## config.mk

```make
export PLATFORM = ihp-sg13g2
export DESIGN_NAME = gcd_host_seq_flat
export DESIGN_NICKNAME = d
export VERILOG_FILES = /design/src/rtl/gcd_pkg.sv /design/src/rtl/gcd_host_seq_if.sv /design/src/rtl/gcd_host_wdog.sv /design/src/rtl/gcd_host_seq.sv /design/src/flat_wrapper.sv
export SDC_FILE = /design/constraint.sdc
export NUM_CORES = 1
export LEC_CHECK = 0
export ABC_AREA = 1
export BUFFER_PORTS_ARGS = -buffer_cell sg13g2_buf_1
export CAP_MARGIN = 25
export CORE_AREA = 20 20 83 86
export DETAILED_ROUTE_END_ITERATION = 8
export DIE_AREA = 0 0 103 106
export SYNTH_ARGS = -nofsm -noshare
export SYNTH_HDL_FRONTEND = slang
export SYNTH_SLANG_ARGS = --single-unit
```

## constraint.sdc

```tcl
create_clock -name clk_i -period 2.4 [get_ports clk_i]
set_input_delay 0.36 -clock clk_i [delete_from_list [all_inputs] [get_ports clk_i]]
set_output_delay 0.36 -clock clk_i [all_outputs]
set_load 0.005 [all_outputs]
```

## src/rtl/gcd_pkg.sv

```systemverilog
// Shared constants for the GCD host sequencer: state codes, default sizing
// and the state-to-busy decode.
package gcd_pkg;

    localparam int unsigned DEF_WIDTH       = 4;
    localparam int unsigned DEF_TIMEOUT_CYC = 64;

    localparam logic [2:0] ST_IDLE  = 3'd0;
    localparam logic [2:0] ST_GOT_X = 3'd1;
    localparam logic [2:0] ST_CHECK = 3'd2;
    localparam logic [2:0] ST_START = 3'd3;
    localparam logic [2:0] ST_WAIT  = 3'd4;
    localparam logic [2:0] ST_HOLD  = 3'd5;

    // Bit n is the busy level for state code n; unused codes 6 and 7 read as idle.
    localparam logic [7:0] BUSY_MAP = 8'b0011_1110;

    function automatic logic state_busy(input logic [2:0] st);
        return BUSY_MAP[st];
    endfunction

endpackage

```

## src/rtl/gcd_host_seq_if.sv

```systemverilog
// Host- and core-facing signal bundle of the GCD host sequencer.
// master = host/core side, slave = the sequencer itself.
interface gcd_host_seq_if
    import gcd_pkg::*;
#(
    parameter int unsigned WIDTH = DEF_WIDTH
) ();

    logic [WIDTH-1:0] data_i;
    logic             load_i;
    logic             ack_i;
    logic             done_i;
    logic [WIDTH-1:0] result_i;
    logic [WIDTH-1:0] x_o;
    logic [WIDTH-1:0] y_o;
    logic             start_o;
    logic [WIDTH-1:0] result_o;
    logic             valid_o;
    logic             busy_o;
    logic             err_o;

    modport master (
        output data_i, load_i, ack_i, done_i, result_i,
        input  x_o, y_o, start_o, result_o, valid_o, busy_o, err_o
    );

    modport slave (
        input  data_i, load_i, ack_i, done_i, result_i,
        output x_o, y_o, start_o, result_o, valid_o, busy_o, err_o
    );

endinterface

```

## src/rtl/gcd_host_wdog.sv

```systemverilog
// WAIT-state watchdog for the GCD host sequencer; expired_o flags the
// LIMIT-th consecutive enabled cycle after a clear.
module gcd_host_wdog
    import gcd_pkg::*;
#(
    parameter  int unsigned LIMIT = DEF_TIMEOUT_CYC,
    localparam int unsigned CW    = $clog2(LIMIT + 1)
) (
    input  logic clk_i,
    input  logic rst_ni,
    input  logic clear_i,
    input  logic en_i,
    output logic expired_o
);

    logic [CW-1:0] cnt_q;

    always_ff @(posedge clk_i or negedge rst_ni) begin
        if (!rst_ni) begin
            cnt_q <= '0;
        end else if (clear_i) begin
            cnt_q <= '0;
        end else if (en_i && !expired_o) begin
            cnt_q <= cnt_q + CW'(1);
        end
    end

    // The count holds cycles already spent, so the limit cycle sees LIMIT-1.
    assign expired_o = en_i && (cnt_q == CW'(LIMIT - 1));

endmodule

```

## src/rtl/gcd_host_seq.sv

```systemverilog
// Host-side sequencer: collects X/Y, starts the GCD core, returns the result
// over valid/ack. Define GCD_HOST_TIMEOUT_EN to add the WAIT-state watchdog.
module gcd_host_seq
    import gcd_pkg::*;
#(
    parameter int unsigned WIDTH = DEF_WIDTH
`ifdef GCD_HOST_TIMEOUT_EN
    ,
    parameter int unsigned TIMEOUT_CYC = DEF_TIMEOUT_CYC
`endif
) (
    input logic           clk_i,
    input logic           rst_ni,
    gcd_host_seq_if.slave bus
);

    logic [2:0]       state_q;
    logic [WIDTH-1:0] x_q;
    logic [WIDTH-1:0] y_q;
    logic [WIDTH-1:0] result_q;
    logic             timeout;
    logic             err_q;

`ifdef GCD_HOST_TIMEOUT_EN
    gcd_host_wdog #(
        .LIMIT (TIMEOUT_CYC)
    ) u_wdog (
        .clk_i     (clk_i),
        .rst_ni    (rst_ni),
        .clear_i   (state_q == ST_START),
        .en_i      (state_q == ST_WAIT),
        .expired_o (timeout)
    );

    // A done pulse on the limit cycle wins, so err only sets without one.
    always_ff @(posedge clk_i or negedge rst_ni) begin
        if (!rst_ni) begin
            err_q <= 1'b0;
        end else if (state_q == ST_START) begin
            err_q <= 1'b0;
        end else if (state_q == ST_WAIT && !bus.done_i && timeout) begin
            err_q <= 1'b1;
        end
    end
`else
    assign timeout = 1'b0;
    assign err_q   = 1'b0;
`endif

    // NOTE: all state below is updated with <= so every branch sees the
    // pre-edge values of x_q/y_q, e.g. the zero test in CHECK.
    always_ff @(posedge clk_i or negedge rst_ni) begin
        if (!rst_ni) begin
            state_q  <= ST_IDLE;
            x_q      <= '0;
            y_q      <= '0;
            result_q <= '0;
        end else begin
            case (state_q)
                ST_IDLE: begin
                    if (bus.load_i) begin
                        x_q     <= bus.data_i;
                        state_q <= ST_GOT_X;
                    end
                end
                ST_GOT_X: begin
                    if (bus.load_i) begin
                        y_q     <= bus.data_i;
                        state_q <= ST_CHECK;
                    end
                end
                ST_CHECK: begin
                    // A zero operand would hang the core; answer locally instead.
                    if (x_q == '0 || y_q == '0) begin
                        result_q <= x_q | y_q;
                        state_q  <= ST_HOLD;
                    end else begin
                        state_q  <= ST_START;
                    end
                end
                ST_START: state_q <= ST_WAIT;
                ST_WAIT: begin
                    if (bus.done_i) begin
                        result_q <= bus.result_i;
                        state_q  <= ST_HOLD;
                    end else if (timeout) begin
                        result_q <= '0;
                        state_q  <= ST_HOLD;
                    end
                end
                ST_HOLD: begin
                    if (bus.ack_i) begin
                        state_q <= ST_IDLE;
                    end
                end
                default: state_q <= ST_IDLE;
            endcase
        end
    end

    assign bus.x_o      = x_q;
    assign bus.y_o      = y_q;
    assign bus.result_o = result_q;
    assign bus.start_o  = (state_q == ST_START);
    assign bus.valid_o  = (state_q == ST_HOLD);
    assign bus.busy_o   = state_busy(state_q);
    assign bus.err_o    = err_q;

endmodule

```

## src/flat_wrapper.sv

```systemverilog
// flat-port wrapper written by rule: the top's interface ports become plain ports
module gcd_host_seq_flat import gcd_pkg::*;
#(
    parameter int unsigned WIDTH = DEF_WIDTH

)
  (clk_i, rst_ni, bus_data_i, bus_load_i, bus_ack_i, bus_done_i, bus_result_i, bus_x_o, bus_y_o, bus_start_o, bus_result_o, bus_valid_o, bus_busy_o, bus_err_o);
  gcd_host_seq_if #(.WIDTH(WIDTH)) bus_i ();
  input logic clk_i;
  input logic rst_ni;
  input wire logic [$bits(bus_i.data_i)-1:0] bus_data_i;
  input wire logic [$bits(bus_i.load_i)-1:0] bus_load_i;
  input wire logic [$bits(bus_i.ack_i)-1:0] bus_ack_i;
  input wire logic [$bits(bus_i.done_i)-1:0] bus_done_i;
  input wire logic [$bits(bus_i.result_i)-1:0] bus_result_i;
  output wire logic [$bits(bus_i.x_o)-1:0] bus_x_o;
  output wire logic [$bits(bus_i.y_o)-1:0] bus_y_o;
  output wire logic [$bits(bus_i.start_o)-1:0] bus_start_o;
  output wire logic [$bits(bus_i.result_o)-1:0] bus_result_o;
  output wire logic [$bits(bus_i.valid_o)-1:0] bus_valid_o;
  output wire logic [$bits(bus_i.busy_o)-1:0] bus_busy_o;
  output wire logic [$bits(bus_i.err_o)-1:0] bus_err_o;
  assign bus_i.data_i = bus_data_i;
  assign bus_i.load_i = bus_load_i;
  assign bus_i.ack_i = bus_ack_i;
  assign bus_i.done_i = bus_done_i;
  assign bus_i.result_i = bus_result_i;
  assign bus_x_o = bus_i.x_o;
  assign bus_y_o = bus_i.y_o;
  assign bus_start_o = bus_i.start_o;
  assign bus_result_o = bus_i.result_o;
  assign bus_valid_o = bus_i.valid_o;
  assign bus_busy_o = bus_i.busy_o;
  assign bus_err_o = bus_i.err_o;
  gcd_host_seq #(.WIDTH(WIDTH)) u_core (.clk_i(clk_i), .rst_ni(rst_ni), .bus(bus_i));
endmodule
```

==> results of run 1 <==
## area by class of cell
class / instances / area [um2]
Timing Repair Buffer: 29 / 210
Multi-Input combinational cell: 85 / 700
Clock inverter: 1 / 5.44
Inverter: 9 / 67.1
Sequential cell: 15 / 735
Clock buffer: 5 / 45.4
Tie cell: 1 / 7.26
Fill cell: 248 / 2000
## layout by cell type, fill, tap and decap left out, drive strengths merged
| cell | synthesis | final |
|---|---|---|
| a21oi | 3 | 3 |
| nor2 | 12 | 12 |
| nand2 | 39 | 39 |
| buf | 3 | 34 |
| nand3 | 12 | 12 |
| tielo | 1 | 1 |
| or2 | 4 | 4 |
| dfrbpq | 15 | 15 |
| o21ai | 8 | 8 |
| nand2b | 3 | 3 |
| nor3 | 4 | 4 |
| inv | 9 | 10 |
## report_power, final
| group | total (uW) | switching, uW | internal (uW) |
|---|---|---|---|
| clock | 98.0 | 55.5 | 42.4 |
| combinational | 334 | 194 | 140 |
| sequential | 570 | 72.6 | 497 |
| total | 1000 | 322 | 680 |
## registers in the layout, indices dropped and copies added, names as in the netlist
register	cells
u_core.bus.y_o	4
u_core.bus.result_o	4
u_core.bus.x_o	4
u_core.state_q	3
## worst min-delay path: stages, from the launching register on
cell	delay (ns)
dfrbpq_1	0.18
nand2_1	0.04
nand2_1	0.04
## routing by layer
metal	share of wire, %	up-vias	GRT usage (%)	routed length [um]
Metal1	-	433	-	-
Metal2	51	322	10.6	1520
Metal3	48	4	7.27	1450
Metal4	0.87	0	0	26
Metal5	0	-	0	0
## path summary, 6_finish.rpt
check,from,slack (ns),endpoint,cells past startpoint
max in group asynchronous,rst_ni,1.77,u_core.state_q[1],2
worst min register to register,u_core.bus.result_o[2],0.29,u_core.bus.result_o[2],2
worst min-delay path,u_core.bus.result_o[2],0.29,u_core.bus.result_o[2],2
min in group asynchronous,rst_ni,0.37,u_core.bus.y_o[3],1
worst max-delay path,u_core.state_q[1],1.13,bus_busy_o,5
worst max register to register,u_core.state_q[0],1.40,u_core.bus.result_o[1],7
## metrics by stage
stage               utilization [%]  power (uW)  instance area, um2  instances
floorplan                         -         819                1570        113
global placement               45.6         903                1720        139
detailed placement             45.6         912                1720        139
CTS                            46.9        1010                1770        145
global route                   46.9        1080                1770        145
finish                         46.9        1000                1770        145
## cells by family after synthesis
group	synth area share [%]
compound gates	6.36
other cells	0.462
flops	46.8
simple gates	38.3
buf+inv	8.09
==> flow_metrics.env, run 1 <==
export IMPL_ys_seq_area_share_pct=46.8
export IMPL_yosys_top_cells_area="dfrbpq_1 47%, nand2_1 17%, nand3_1 6.9%, nor2_1 4.6%, o21ai_1 4.6%"
export IMPL_drtIter0Drc=54
export IMPL_synthMostInstantiatedCell="nand2_1"
export IMPL_synth_main_ff_cell="dfrbpq_1"
export IMPL_avgSynthCellArea_um2=13.9
export IMPL_ios=29
export IMPL_grt_pass1_wl_mm=4.97
export IMPL_die_height_um=106
export IMPL_syn_num_nets=126
export IMPL_netlist_instances=113
export IMPL_start_kind="register"
export IMPL_report_final_hold_viol_count=0
export IMPL_slew_headroom_pct=87.7
export IMPL_cts_setup_buffers=0
export IMPL_arrival_ns=0.91
export IMPL_ys_seq_elements=15
export IMPL_die_w_um=103
export IMPL_worst_clock_skew_ns=0.00729
export IMPL_path_max_fanout=7
export IMPL_status="completed"
export IMPL_clock_root_buffer="buf_2"
export IMPL_taps=0
export IMPL_insertion_delay_ns=0.18
export IMPL_drt_pass1_iterations=4
export IMPL_p_per_area_nw_per_um2=566
export IMPL_post_route_min_period_ns=1.27
export IMPL_vias=759
export IMPL_fin_nets=159
export IMPL_fanout_violations=0
export IMPL_drv_slew=0
export IMPL_routed_wl_mm=3.00
export IMPL_final_setup_worst_slack_ns=1.13
export IMPL_synth_warning_count=1
export IMPL_tightest_slew_ns=0.309
export IMPL_hpwl_mm=2.47
export IMPL_clock_fmax_mhz=786
export IMPL_path_common_cell="nor2_1"
export IMPL_drive_gt1_share_pct=8.28
export IMPL_rsz0062_at_grt="no"
export IMPL_grt_total_usage_pct=4.35
export IMPL_grt_pass1_vias=820
export IMPL_grt_max_degree=9
export IMPL_clock_path_buffers=2
export IMPL_p_leak_uw=0.129
export IMPL_gp_congestion=0.530
export IMPL_yosysTopAreaCell="dfrbpq_1"
export IMPL_cts_tree="built"
export IMPL_path_buf_inv=2
export IMPL_syn_to_final_growth_pct=12.8
export IMPL_viasPerCell=5.23
export IMPL_overflow=0
export IMPL_start_util_pct=41.6
export IMPL_final_antenna_net_count=0
export IMPL_cp_slowest_cell="dfrbpq_1"
export IMPL_synth_area_um2=1570
export IMPL_path_class="register to output port"
export IMPL_cts_num_sinks=15
export IMPL_tns_ns=0
export IMPL_cts_resized=0
export IMPL_cp_end_kind="output port"
export IMPL_n_antenna_cell=0
export IMPL_wire_per_inst_um=20.7
export IMPL_setup_viol=0
export IMPL_cp_cell_sequence="nor2_1, inv_1, nor2_1, a21oi_1, buf_1"
export IMPL_timing_critical_path_max_delay_family="simple AND/OR/NAND/NOR gates"
export IMPL_timing_hold_ws_ns=0.287
export IMPL_rows=16
export IMPL_holdBufCountCts=0
export IMPL_clkTransAtPathRegs_ns=0.05
export IMPL_cts_htree_levels=2
export IMPL_finalCritPeriodShare_pct=53.0
export IMPL_core_um2=3770
export IMPL_cp_slowest_stage_delay_ns=0.25
export IMPL_numCtsBuffers=5
export IMPL_place_ws_ns=1.33
export IMPL_required_ns=2.04
export IMPL_synth_commonest_cells="37 x nand2_1, 15 x dfrbpq_1, 12 x nand3_1"
export IMPL_yosys_area_top_type_share_pct=46.8
export IMPL_drc_errors=0
export IMPL_hp_class="register to register"
export IMPL_portBuffers=27
export IMPL_vdd_drop_max_mv=4.50
export IMPL_dieArea_um2=10900
export IMPL_antenna_found_initial=0
export IMPL_synth_cell_type_count=18
export IMPL_cap_violations=0
No activity file was read; power rests on OpenSTA's default activity.
==> run 2, diff against run 1 <==
ABC_AREA = 0   (was 1)
clock period = 1.3 ns   (was 2.4 ns; I/O delays follow)
==> run 2 against run 1 <==
Compared with the run above: die area did not move; synthesized cell count fell by 35%; non-clock buffer count rose by 2; hold slack got worse by 0.082 ns; final cell count fell by 26%; critical path depth did not move; combinational power rose by 73%; synthesized area fell by 10%; highest routed layer unchanged.
==> flow_metrics.env, run 2 <==
export IMPL_status="completed"
export IMPL_fin_nets=122
export IMPL_grt_total_usage_pct=4.03
export IMPL_cp_end_kind="output port"
export IMPL_p_seq_share_pct=58.3
export IMPL_rsz0062_at_grt="no"
export IMPL_grt_max_degree=9
export IMPL_arrival_ns=0.98
export IMPL_synth_main_ff_cell="dfrbpq_1"
export IMPL_pwr_share_comb_pct=31.6
export IMPL_die_w_um=103
export IMPL_netSwitchingFraction_pct=28.3
export IMPL_slew_headroom_pct=88.3
export IMPL_synth_commonest_cells="15 x dfrbpq_1, 11 x mux2_1, 10 x nor2_1"
export IMPL_r2r_start="u_core.bus.x_o[0]"
export IMPL_drive_gt1_share_pct=10.2
export IMPL_core_um2=3770
export IMPL_hp_class="input port to register"
export IMPL_tns_ns=0
export IMPL_n_antenna_cell=0
export IMPL_fin_area_um2=1650
export IMPL_ios=29
export IMPL_viasPerCell=5.81
export IMPL_worst_clock_skew_ns=0.0113
export IMPL_netlist_instances=74
export IMPL_setup_viol=0
export IMPL_drv_slew=0
export IMPL_rows=16
export IMPL_start_kind="register"
export IMPL_stdcell_count=108
export IMPL_syn_num_nets=87
export IMPL_clock_path_buffers=2
export IMPL_grt_pass1_wl_mm=4.61
export IMPL_yosys_top_cells_area="dfrbpq_1 52%, mux2_1 14%, nor2_1 5.1%, o21ai_1 5.1%, nor4_2 4.6%"
export IMPL_synth_warning_count=1
export IMPL_place_inst=102
export IMPL_holdBufCountCts=0
export IMPL_die_height_um=106
export IMPL_clock_fmax_mhz=850
export IMPL_yosys_area_top_type_share_pct=52.1
export IMPL_taps=0
export IMPL_gp_congestion=0.507
export IMPL_numCtsBuffers=5
export IMPL_final_antenna_net_count=0
export IMPL_wire_per_inst_um=26.4
export IMPL_p_int_uw=1310
export IMPL_required_ns=1.11
export IMPL_clockPowerShare_pct=10.1
export IMPL_p_leak_uw=0.138
export IMPL_cts_tree="built"
export IMPL_path_class="register to output port"
export IMPL_tightest_slew_ns=0.292
export IMPL_p_sw_uw=519
export IMPL_vias=628
export IMPL_antenna_found_initial=0
export IMPL_mostFrequentLayoutCells="30 x buf_1, 15 x dfrbpq_1, 11 x mux2_1"
export IMPL_syn_to_final_growth_pct=17.0
export IMPL_cts_resized=0
export IMPL_report_final_hold_viol_count=0
export IMPL_cp_startpoint="u_core.state_q[0]"
export IMPL_clkTransAtPathRegs_ns=0.06
export IMPL_post_route_min_period_ns=1.18
export IMPL_layout_cells_most_common="buf_1"
export IMPL_place_area_um2=1600
export IMPL_hpwl_mm=2.31
export IMPL_overflow=0
export IMPL_p_total_uw=1830
export IMPL_hold_start="bus_data_i[3]"
export IMPL_clock_root_buffer="buf_2"
export IMPL_drt_pass1_iterations=4
export IMPL_cts_num_sinks=15
export IMPL_drc_errors=0
export IMPL_dieArea_um2=10900
export IMPL_insertion_delay_ns=0.19
export IMPL_nFillCells=236
export IMPL_drtIter0Drc=41
export IMPL_portBuffers=27
export IMPL_fanout_violations=0
export IMPL_cts_htree_levels=2
export IMPL_avgSynthCellArea_um2=19.1
export IMPL_cap_violations=0
export IMPL_start_util_pct=37.4
export IMPL_ys_seq_area_share_pct=52.1
export IMPL_p_per_area_nw_per_um2=1110
export IMPL_synth_area_um2=1410
export IMPL_yosysTopAreaCell="dfrbpq_1"
export IMPL_final_setup_worst_slack_ns=0.123
export IMPL_place_ws_ns=0.259
export IMPL_finalCritPeriodShare_pct=90.5
export IMPL_routed_wl_mm=2.86
export IMPL_cts_setup_buffers=0
export IMPL_ys_seq_elements=15
export IMPL_path_max_fanout=8
export IMPL_synth_cell_type_count=22
export IMPL_synthMostInstantiatedCell="dfrbpq_1"
export IMPL_grt_pass1_vias=679
export IMPL_vdd_drop_max_mv=13.1
-- run 2: cell types whose count changed after synthesis, sizes merged, moves of 3 or more --
cell	change
or2	-3
mux2	+12
nor4	+3
nand2	-38
inv	-7
nand3	-8
-- run 2: layout make-up --
type / count / area [um2] / share of cell area [%]
inverters: 2 / 10.9 / 0.659
repair buffers: 31 / 227 / 13.7
clock buffers: 5 / 45.4 / 2.75
multi-input cells: 53 / 621 / 37.6
flip-flops and latches: 15 / 735 / 44.5
tie cells: 1 / 7.26 / 0.440
clock inverters: 1 / 5.44 / 0.330
-- run 2: metrics by stage --
| stage | hold slack, ns | util (%) |
|---|---|---|
| after floorplan | 0.292 | - |
| after global placement | 0.306 | 42.4 |
| after detailed placement | 0.309 | 42.4 |
| after CTS | 0.204 | 43.8 |
| after global routing | 0.202 | 43.8 |
| final | 0.204 | 43.8 |
-- run 2: kinds of logic (layout without fill, tap and decap cells) --
logic type	Yosys count	after routing	synth area share [%]
AOI/OAI and AO/OA	13	13	8.74
buffers and inverters	5	39	3.47
and+or+nand+nor	28	28	19.7
muxes	12	12	15.6
DFF	15	15	52.1
other	1	1	0.514
-- run 2: critical path, stage by stage (launching register included) --
cell and delay, ns:
dfrbpq_1 0.27, inv_1 0.08, buf_1 0.15, nor2_1 0.11, and2_1 0.11, buf_1 0.08
-- run 2: worst paths after layout --
path / to / slack (ns) / cells after the start
setup / recovery: bus_start_o / 0.12 / 5
hold / removal: u_core.bus.y_o[3] / 0.20 / 2
setup reg to reg: u_core.bus.result_o[2] / 0.24 / 4
hold reg to reg: u_core.bus.result_o[0] / 0.32 / 1
max in group asynchronous: u_core.bus.result_o[2] / 0.73 / 2
min in group asynchronous: u_core.state_q[2] / 0.36 / 1
-- run 2: power by group through the flow --
stage	logic [uW]	clock network [uW]	registers, uW
2_1_floorplan	402	0	1040
3_3_place_gp	587	0	1070
3_5_place_dp	593	0	1080
4_1_cts	595	187	1070
5_1_grt	654	204	1100
6_report	579	186	1070
-- run 2: layer usage --
| layer | track usage (%) | routed length [um] | part of all wire [%] | vias to the layer above |
|---|---|---|---|---|
| Metal1 | - | - | - | 340 |
| Metal2 | 11.3 | 1640 | 57 | 278 |
| Metal3 | 5.69 | 1190 | 42 | 10 |
| Metal4 | 0 | 26 | 0.91 | 0 |
| Metal5 | 0 | 0 | 0 | - |
